[src/rtl/panel_input_ctrl.sv]
// rtl/panel_input_ctrl.sv - front-panel button debounce plus power/speed/action state machine.
// Optional AUTO_OFF_EN builds an inactivity timer that returns the panel to OFF after IDLE_CYCLES.
module panel_input_ctrl #(
  parameter int unsigned DEBOUNCE_CYCLES = 500000,
  parameter int unsigned IDLE_CYCLES     = 1500000000
) (
  input  logic clk,
  input  logic rst_n,
  input  logic btn_onoff,
  input  logic btn_spd_up,
  input  logic btn_spd_dn,
  input  logic btn_act,
  output logic onoff,
  output logic A_spd,
  output logic B_spd,
  output logic A_act,
  output logic B_act,
  output logic C_act
);

  localparam int unsigned DW = $clog2(DEBOUNCE_CYCLES + 1);
  localparam logic [DW-1:0] DEB_LAST = DW'(DEBOUNCE_CYCLES - 1);

  typedef enum logic {S_OFF, S_ON} state_t;

  // Button index order: 0 onoff, 1 speed up, 2 speed down, 3 action.
  logic [3:0]    w_btn;
  logic [3:0]    r_sync1;
  logic [3:0]    r_sync2;
  logic [3:0]    r_deb;
  logic [3:0]    r_evt;
  logic [DW-1:0] r_cnt [4];

  state_t        r_state;
  state_t        w_state_nxt;
  logic [1:0]    r_spd;
  logic [1:0]    w_spd_nxt;
  logic [2:0]    r_act;
  logic [2:0]    w_act_nxt;
  logic          w_idle_expire;

  assign w_btn = {btn_act, btn_spd_dn, btn_spd_up, btn_onoff};

  // The counter only runs while the synchronized level disagrees with the accepted one.
  always_ff @(posedge clk or negedge rst_n) begin
    if (!rst_n) begin
      r_sync1 <= '1;
      r_sync2 <= '1;
      r_deb   <= '1;
      r_evt   <= '0;
      for (int i = 0; i < 4; i++) r_cnt[i] <= '0;
    end else begin
      r_sync1 <= w_btn;
      r_sync2 <= r_sync1;
      for (int i = 0; i < 4; i++) begin
        r_evt[i] <= 1'b0;
        if (r_sync2[i] == r_deb[i]) begin
          r_cnt[i] <= '0;
        end else if (r_cnt[i] == DEB_LAST) begin
          r_cnt[i] <= '0;
          r_deb[i] <= r_sync2[i];
          r_evt[i] <= ~r_sync2[i];
        end else begin
          r_cnt[i] <= r_cnt[i] + DW'(1);
        end
      end
    end
  end

`ifdef AUTO_OFF_EN
  localparam int unsigned IW = $clog2(IDLE_CYCLES + 1);
  logic [IW-1:0] r_idle;

  // A press landing on the expiry cycle counts as activity and wins over the timeout.
  assign w_idle_expire = (r_state == S_ON) && (r_idle == IW'(IDLE_CYCLES)) && (r_evt == 4'b0000);

  always_ff @(posedge clk or negedge rst_n) begin
    if (!rst_n) begin
      r_idle <= '0;
    end else if ((r_state != S_ON) || (r_evt != 4'b0000) || w_idle_expire) begin
      r_idle <= '0;
    end else begin
      r_idle <= r_idle + IW'(1);
    end
  end
`else
  assign w_idle_expire = 1'b0;
`endif

  always_ff @(posedge clk or negedge rst_n) begin
    if (!rst_n) begin
      r_state <= S_OFF;
      r_spd   <= '0;
      r_act   <= '0;
    end else begin
      r_state <= w_state_nxt;
      r_spd   <= w_spd_nxt;
      r_act   <= w_act_nxt;
    end
  end

  always_comb begin
    w_state_nxt = r_state;
    w_spd_nxt   = r_spd;
    w_act_nxt   = r_act;
    case (r_state)
      S_OFF: begin
        w_spd_nxt = '0;
        w_act_nxt = '0;
        if (r_evt[0]) w_state_nxt = S_ON;
      end
      S_ON: begin
        if (r_evt[0] || w_idle_expire) begin
          w_state_nxt = S_OFF;
          w_spd_nxt   = '0;
          w_act_nxt   = '0;
        end else begin
          if (r_evt[1] && !r_evt[2] && (r_spd != 2'd3)) begin
            w_spd_nxt = r_spd + 2'd1;
          end else if (r_evt[2] && !r_evt[1] && (r_spd != 2'd0)) begin
            w_spd_nxt = r_spd - 2'd1;
          end
          if (r_evt[3]) begin
            w_act_nxt = (r_act >= 3'd4) ? 3'd0 : (r_act + 3'd1);
          end
        end
      end
      default: begin
        w_state_nxt = S_OFF;
        w_spd_nxt   = '0;
        w_act_nxt   = '0;
      end
    endcase
  end

  assign onoff = (r_state == S_ON);
  assign A_spd = r_spd[0];
  assign B_spd = r_spd[1];
  assign A_act = r_act[0];
  assign B_act = r_act[1];
  assign C_act = r_act[2];

endmodule

[config.mk]
export PLATFORM = ihp-sg13g2
export DESIGN_NAME = panel_input_ctrl
export DESIGN_NICKNAME = d
export VERILOG_FILES = /design/src/rtl/panel_input_ctrl.sv
export SDC_FILE = /design/constraint.sdc
export NUM_CORES = 1
export LEC_CHECK = 0
export ABC_AREA = 1
export ABC_CLOCK_PERIOD_IN_PS = 1570
export BUFFER_PORTS_ARGS = -buffer_cell sg13g2_buf_4
export CAP_MARGIN = 10
export CORE_MARGIN = 35
export CORE_UTILIZATION = 54
export CTS_CLUSTER_DIAMETER = 40
export DETAILED_ROUTE_END_ITERATION = 10
export PLACE_DENSITY = 0.77
export SLEW_MARGIN = 10
export SYNTH_ARGS = -nofsm -noshare
export SYNTH_HDL_FRONTEND = slang
export SYNTH_SLANG_ARGS = --single-unit
export TNS_END_PERCENT = 5
[constraint.sdc]
create_clock -name clk -period 1.57 [get_ports clk]
set_clock_uncertainty 0.15 [all_clocks]
set_input_delay 0.3925 -clock clk [delete_from_list [all_inputs] [get_ports clk]]
set_output_delay 0.3925 -clock clk [all_outputs]
set_load 0.01 [all_outputs]
==> metrics.cfg, run 1 <==
[power]
total_power_mw = 4.94
p_per_area_nw_per_um2 = 525
peakVddDrop_mv = 6.41
leakage_nw = 351

[sta]
slew_violations = 0
period_share = 1.08
hold_viol_final = 0
tns_ps = -875
timing.final.ws_setup_ps = -120
setup_viol = 15
fin_crit_ps = 1690
grt_setup_unrepaired = true
relSlewSlack = 0.908
tightestPinTransition_ps = 231
fmax_ghz = 0.592
whs_ps = 28.6
drv_fanout = 1

[min_path]
hp-class = input pin to register
holdPathEnd = r_sync1[2]
whs_path_depth = 2
hold_path.startpoint = btn_spd_dn

[final_layout]
antennaDiodeCount = 0
final_nets = 610
utilization = 0.665
drive_above_1_share = 0.148
fill_cells = 668
area_growth_pct = 19.2

[placement]
dp_slack_ps = -75.5
port_buffers = 11
dpl.hpwl_um = 8390
gp_congestion = 0.462

[setup_path]
crit_fanout = 5
cpPeakStageDelay_ps = 190
critPathArrivalTime_ps = 1760
crit_type = register to register
worst_setup_path_start_kind = register
worstPathRequired_ps = 1640
worst-r2r-setup-slack_ps = -120
r2r-end = r_cnt[18]
crit_path_cell_trace = nand3_1 -> nor3_2 -> nand4_1 -> nor3_2 -> nand4_1 -> nor3_2 -> buf_2 -> buf_1 -> nand4_1 -> nand2_1 -> nor2_1
cp-end-kind = register
reg2reg_from = r_cnt[1]
r2r_cells = 11
cp_slowest_cell = dfrbpq_2

[grt]
antenna_found_initial = 0
grt_usage = 0.0470
grt_pass1_wl_um = 20800
grt_max_degree = 17
grt-ovfl-total = 0
grt_pass1_vias = 3614

[drt]
drc_errors = 0
viasPerCell = 5.87
ant_nets = 0
dr_wl_metal4_um = 512
wl_um = 12500
first_pass_iters = 4
routedWlPerCell_um = 20.2
via_count = 3618
routed.top_layer = Metal4
wl_metal2_um = 7250
wl_metal3_um = 4690
drt_first_iter_violations = 161

[yosys]
syn_inst = 482
syn_nets = 488
ys_ff_latch = 98
yosys.area.top_type_share = 0.607
ys_warn_count = 1
synth_ff_type = dfrbpq_1
syn_area_um2 = 7910
synth_area_per_cell_um2 = 16.4
yosysTopAreaCell = dfrbpq_1
synth_cell_types = 23
yosysSeqAreaShare = 0.607
yosys-top-cells-count = 98 x dfrbpq_1, 98 x nor2_1, 80 x inv_1
synth_area_leaders = dfrbpq_1 61%, nor2_1 9.0%, nor3_1 7.7%

[die]
core_um2 = 14200
initial_core_util = 0.558
die_x_um = 191
row_count = 31
top_level_ports = 12
dieArea_um2 = 36500
nWellTaps = 0
die_y_um = 191

[clocking]
clockRootBuffer = buf_4
cts_tree = done
clockBufferDepth = 2
cts_buffers = 17
clk_pin_slew_ps = 40
clk-insertion-delay-late_ps = 340
cts_sinks = 98
h-tree-depth = 4

[status]
violations = max-fanout violations, negative setup slack
outcome = finished, violations left

[job]
drv_cap = 0

==> critical path, delay by kind of cell (launching register included) <==
family,cells,cell delay [ps]
simple gates,9,1020
flops,1,190
buf+inv,2,210
==> through the flow <==
| step | cells | cell area [um^2] |
|---|---|---|
| global placement | 537 | 8410 |
| finish | 616 | 9430 |
| CTS | 612 | 9260 |
| floorplan | 482 | 7910 |
| global route | 616 | 9430 |
| detailed placement | 537 | 8410 |
==> cell families after synthesis <==
kind of cell	after synthesis	share of synthesized area
simple gates	280	0.306
xor+xnor	6	0.0110
flops	98	0.607
compound gates	14	0.0167
buf+inv	84	0.0587
==> metal layers <==
metal / GRT usage / up-vias
Metal1: - / 1893
Metal2: 0.128 / 1603
Metal3: 0.0657 / 122
Metal4: 0.000477 / 0
Metal5: 0 / -
==> timing repair <==
item	in CTS	in global routing
endpoints found under the hold margin	0	3
setup buffers	46	3
pin swaps	11	17
endpoints found under the setup margin	11	30
gates resized for setup	12	31
hold buffers	0	3
==> state kept, by name, summed over array words and instances, names as in the netlist <==
name / count
onoff: 1
r_act: 3
r_cnt: 76
r_deb: 4
r_evt: 4
r_spd: 2
r_sync1: 4
r_sync2: 4
==> placed cells by master (no fill, tap or decap), drive strengths merged <==
cell,n
a21o,1
buf,121
xor2,6
nor2,98
a21oi,6
inv,94
and2,3
nand2,49
dfrbpq,98
nor2b,10
nor3,78
dlygate4sd3,3
nand3b,1
a22oi,1
nand4,15
nand3,11
and3,1
o21ai,6
nor4,8
and4,1
nand2b,5
==> worst max path at each step <==
| stage | startpoint | endpoint | slack (ps) | cells after the start |
|---|---|---|---|---|
| 2_1_floorplan | r_cnt[0] | r_cnt[16] | -80 | 9 |
| 3_3_place_gp | r_cnt[19] | r_cnt[36] | 30 | 12 |
| 4_1_cts | r_cnt[19] | r_cnt[36] | -40 | 12 |
| 5_1_grt | r_cnt[1] | r_cnt[18] | -260 | 11 |
| 3_5_place_dp | r_cnt[1] | r_cnt[18] | -80 | 10 |
| 6_report | r_cnt[1] | r_cnt[18] | -120 | 11 |
==> power breakdown <==
part	total (mW)	switching [mW]	internal [mW]
registers	3.41	0.0110	3.40
clock network	1.42	0.619	0.796
logic	0.119	0.0748	0.0443
==> cell type report <==
| cell class | instances | area [um^2] | share of cell area |
|---|---|---|---|
| inverters | 80 | 446 | 0.0473 |
| multi-input cells | 300 | 2750 | 0.291 |
| clock inverters | 14 | 76.2 | 0.00808 |
| clock buffers | 17 | 392 | 0.0416 |
| repair buffers | 107 | 958 | 0.102 |
| flip-flops and latches | 98 | 4810 | 0.510 |
No activity file was read; power rests on OpenSTA's default activity.
==> run 2: changes to the inputs <==
Settings changed: BUFFER_PORTS_ARGS -buffer_cell sg13g2_buf_4 to -buffer_cell sg13g2_buf_1.
==> metrics.cfg, run 2 (synthesized netlist as in run 1, its figures left out) <==
[clocking]
clk_pin_slew_ps = 40
clk-insertion-delay-late_ps = 340
clockBufferDepth = 2
h-tree-depth = 4
cts_sinks = 98
cts_tree = done
cts_buffers = 17
clockRootBuffer = buf_4

[grt]
grt_pass1_wl_um = 18800
grt_pass1_vias = 3274
grt_usage = 0.0426
antenna_found_initial = 0
grt_max_degree = 17
grt-ovfl-total = 0

[power]
pwr-share-clk = 0.287
p_per_area_nw_per_um2 = 547
p_seq_frac = 0.692
total_power_mw = 4.93
p_sw_mw = 0.697
netSwitchingFraction = 0.141
comb_power_share = 0.021
p_int_mw = 4.23
peakVddDrop_mv = 11.9
leakage_nw = 371

[final_layout]
layout.cells.most_common = nor2_1
final_cells = 578
final_nets = 572
utilization = 0.636
top_register = r_cnt
fill_cells = 693
largest_reg_flops = 76
antennaDiodeCount = 0
area_growth_pct = 13.9
multi_input_area_um2 = 2690
layout_common_cells = 96 x nor2_1, 94 x dfrbpq_1, 93 x inv_1
seqCellArea_um2 = 4810
drive_above_1_share = 0.100

[setup_path]
crit_type = register to register
crit_fanout = 6
worst-r2r-setup-slack_ps = -80
worst_setup_path_start_kind = register
r2r-end = r_cnt[18]
r2r_cells = 10
worstPathRequired_ps = 1640
cp-end-kind = register
critPathArrivalTime_ps = 1710
reg2reg_from = r_cnt[1]

[sta]
setup_viol = 8
relSlewSlack = 0.913
period_share = 1.05
grt_setup_unrepaired = true
slew_violations = 0
timing.final.ws_setup_ps = -75.2
hold_viol_final = 0
drv_fanout = 1
fin_crit_ps = 1650
tightestPinTransition_ps = 219
fmax_ghz = 0.608

[job]
drv_cap = 0

[min_path]
hp-class = input pin to register
holdPathEnd = r_sync1[1]
whs_path_depth = 2
hold_path.startpoint = btn_spd_up

[die]
dieArea_um2 = 36500
nWellTaps = 0
die_y_um = 191
die_x_um = 191
row_count = 31
top_level_ports = 12
initial_core_util = 0.558
core_um2 = 14200

[drt]
drt_first_iter_violations = 145
ant_nets = 0
wl_um = 11200
via_count = 3348
dr_wl_metal4_um = 374
viasPerCell = 5.79
routedWlPerCell_um = 19.4
first_pass_iters = 4
drc_errors = 0
wl_metal3_um = 4220
wl_metal2_um = 6600

[placement]
port_buffers = 11
gp_congestion = 0.463
dp_cells = 537
dpl.hpwl_um = 8230

[status]
outcome = finished, violations left
violations = max-fanout violations, negative setup slack

run 2: cell types whose count changed in the layout (fill, tap and decap cells not counted), moves of 4 or more:
| cell | delta |
|---|---|
| buf_2 | -7 |
| nor2_2 | -4 |
| buf_4 | -11 |
| buf_1 | -21 |
| nor2_1 | +4 |
run 2: how the worst max path moves through the flow:
stage | slack (ps) | cells past startpoint | from | end
2_1_floorplan | -80 | 9 | r_cnt[0] | r_cnt[16]
3_5_place_dp | -20 | 10 | r_cnt[38] | r_cnt[54]
6_report | -80 | 10 | r_cnt[1] | r_cnt[18]
4_1_cts | -20 | 8 | r_cnt[57] | r_cnt[75]
5_1_grt | -270 | 10 | r_cnt[1] | r_cnt[18]
3_3_place_gp | 30 | 10 | r_cnt[38] | r_cnt[54]
run 2: power by group through the flow:
| stage | Sequential (mW) | Clock [mW] | Combinational (mW) |
|---|---|---|---|
| 5_1_grt | 3.41 | 1.53 | 0.116 |
| 6_report | 3.41 | 1.42 | 0.104 |
| 4_1_cts | 3.41 | 1.44 | 0.105 |
| 3_5_place_dp | 3.45 | 0 | 0.101 |
| 3_3_place_gp | 3.44 | 0 | 0.0980 |
| 2_1_floorplan | 3.44 | 0 | 0.0329 |
run 2: stage by stage:
step | instance area [um^2] | setup TNS (ps) | setup WS (ps) | hold WS, ps
2_1_floorplan | 7910 | -298 | -75.6 | 33.6
5_1_grt | 9010 | -2800 | -274 | 10.4
3_3_place_gp | 8380 | 0 | 28.4 | 35.0
3_5_place_dp | 8380 | -67.0 | -18.4 | 37.7
6_report | 9010 | -340 | -75.2 | 22.6
4_1_cts | 8910 | -74.5 | -20.7 | 5.79
run 2: area by class of cell:
| class | instances | area share |
|---|---|---|
| clock inverters | 14 | 0.00846 |
| flip-flops and latches | 98 | 0.534 |
| clock buffers | 17 | 0.0435 |
| repair buffers | 69 | 0.0673 |
| multi-input cells | 300 | 0.298 |
| inverters | 80 | 0.0485 |
run 2: metal layers:
| layer | GRT usage | vias to the layer above | share of wire |
|---|---|---|---|
| Metal5 | 0 | - | 0 |
| Metal4 | 0.000835 | 0 | 0.033 |
| Metal3 | 0.0590 | 82 | 0.38 |
| Metal2 | 0.117 | 1453 | 0.59 |
| Metal1 | - | 1813 | - |
run 2: repair_timing:
action                     4_1_cts  5_1_grt
setup buffers                    3        4
setup endpoints to repair        9       24
pin swaps                        2        7
gates resized for setup          2       13
hold endpoints to repair         2        1
hold buffers                     2        1
run 2: worst max-delay path, stage by stage, from the launching register on:
cell	delay, ps
dfrbpq_2	190
nand3_1	100
nor3_2	120
nand4_1	160
nor3_2	130
nand4_1	150
nor3_2	200
nand3_1	150
nand2_1	60
nand2_1	50
nor2_1	50
==> run 3: changes to the inputs <==
Settings changed: CELL_PAD_IN_SITES_DETAIL_PLACEMENT set to 0, CELL_PAD_IN_SITES_GLOBAL_PLACEMENT set to 1, CORE_UTILIZATION 54 to 44, PLACE_DENSITY 0.77 to not set, PLACE_DENSITY_LB_ADDON set to 0.1.
==> metrics.cfg, run 3 (synthesized netlist as in run 1, its figures left out) <==
[drt]
routedWlPerCell_um = 18.7
ant_nets = 0
first_pass_iters = 4
drt_first_iter_violations = 121
viasPerCell = 5.62
via_count = 3302
drc_errors = 0
wl_um = 11000

[sta]
whs_ps = 44.1
timing.final.ws_setup_ps = -81.7
setup_viol = 9
tns_ps = -424
fin_crit_ps = 1650
slew_violations = 0
grt_setup_unrepaired = true
drv_fanout = 1
fmax_ghz = 0.605
relSlewSlack = 0.908
tightestPinTransition_ps = 232
hold_viol_final = 0
period_share = 1.05

[power]
p_int_mw = 4.23
netSwitchingFraction = 0.140
comb_power_share = 0.021
leakage_nw = 549
peakVddDrop_mv = 5.61
total_power_mw = 4.92
p_per_area_nw_per_um2 = 546
p_seq_frac = 0.692
pwr-share-clk = 0.286
p_sw_mw = 0.691

[final_layout]
largest_reg_flops = 76
top_register = r_cnt
fin_area_um2 = 9020
layout_common_cells = 96 x nor2_1, 95 x dfrbpq_1, 94 x inv_1
final_cells = 588
area_growth_pct = 14.1
layout.cells.most_common = nor2_1
drive_above_1_share = 0.0799
antennaDiodeCount = 0
utilization = 0.524
final_nets = 582

[die]
row_count = 34
die_x_um = 204
initial_core_util = 0.459
core_um2 = 17200
top_level_ports = 12
nWellTaps = 0
die_y_um = 204
dieArea_um2 = 41600

[setup_path]
cpPeakStageDelay_ps = 220
crit_type = register to register
cpMostUsedCell = nor3_2
crit_fanout = 6
cp-end-kind = register
crit_start = r_cnt[2]
worst_setup_path_start_kind = register
worstPathRequired_ps = 1630
reg2reg_from = r_cnt[2]
cp_slowest_cell = nor3_2
crit_path_cell_trace = nand3_1 -> nor3_2 -> nand4_1 -> nor3_2 -> nand4_1 -> nor3_2 -> nand3_1 -> nand2_1 -> nand2_1 -> nor2_1
critPathArrivalTime_ps = 1710

[grt]
grt_max_degree = 17
grt_pass1_vias = 3311
grt-ovfl-total = 0
grt_pass1_wl_um = 18400
grt_usage = 0.0368
antenna_found_initial = 0

[placement]
dpl.hpwl_um = 8030
placed_area_um2 = 8370
dp_cells = 540
gp_congestion = 0.463
dp_slack_ps = -48.0
port_buffers = 11

[clocking]
clk_pin_slew_ps = 40
cts_buffers = 17
cts_tree = done
cts_sinks = 98
clk-insertion-delay-late_ps = 340
h-tree-depth = 4
clockBufferDepth = 2
clockRootBuffer = buf_4

[min_path]
hp-class = register to register
hold_path.startpoint = r_sync1[3]

[status]
outcome = finished, violations left
violations = max-fanout violations, negative setup slack

[job]
drv_cap = 0

run 3: repair_timing:
action | CTS | global route
hold buffers | 4 | 0
setup buffers | 4 | 9
resized for setup | 3 | 5
gates cloned | 0 | 0
pin swaps | 4 | 8
endpoints found under the hold margin | 4 | 0
setup endpoints to repair | 9 | 20
run 3: path summary, 6_finish.rpt:
check                      cells after the start          to  slack [ps]
setup / recovery                              10   r_cnt[18]         -80
hold / removal                                 0  r_sync2[3]          40
setup reg to reg                              10   r_cnt[18]         -80
hold reg to reg                                0  r_sync2[3]          40
max in group asynchronous                      4   r_cnt[58]         700
min in group asynchronous                      2    r_deb[2]         210
run 3: metal layers:
layer / wire length [um] / global-route usage
Metal4: 140 / 0
Metal2: 6050 / 0.0887
Metal3: 4820 / 0.0613
Metal5: 0 / 0
run 3: power groups by stage:
stage	registers, mW	clock network [mW]	logic [mW]
after floorplan	3.44	0	0.0329
after global placement	3.44	0	0.0986
after detailed placement	3.44	0	0.0996
after CTS	3.41	1.46	0.106
after global routing	3.41	1.54	0.120
final	3.41	1.41	0.105
run 3: critical path: cells and delay by family, from the launching register on:
family,cells,cell delay (ps)
AND/OR/NAND/NOR,10,1190
flip-flops,1,190
run 3: area by class of cell:
type	count	area, um^2
fill	983	8190
clock inverter	14	76.2
multi-input combinational	300	2660
inverter	80	435
clock buffer	17	392
sequential	98	4810
timing repair buffer	79	653
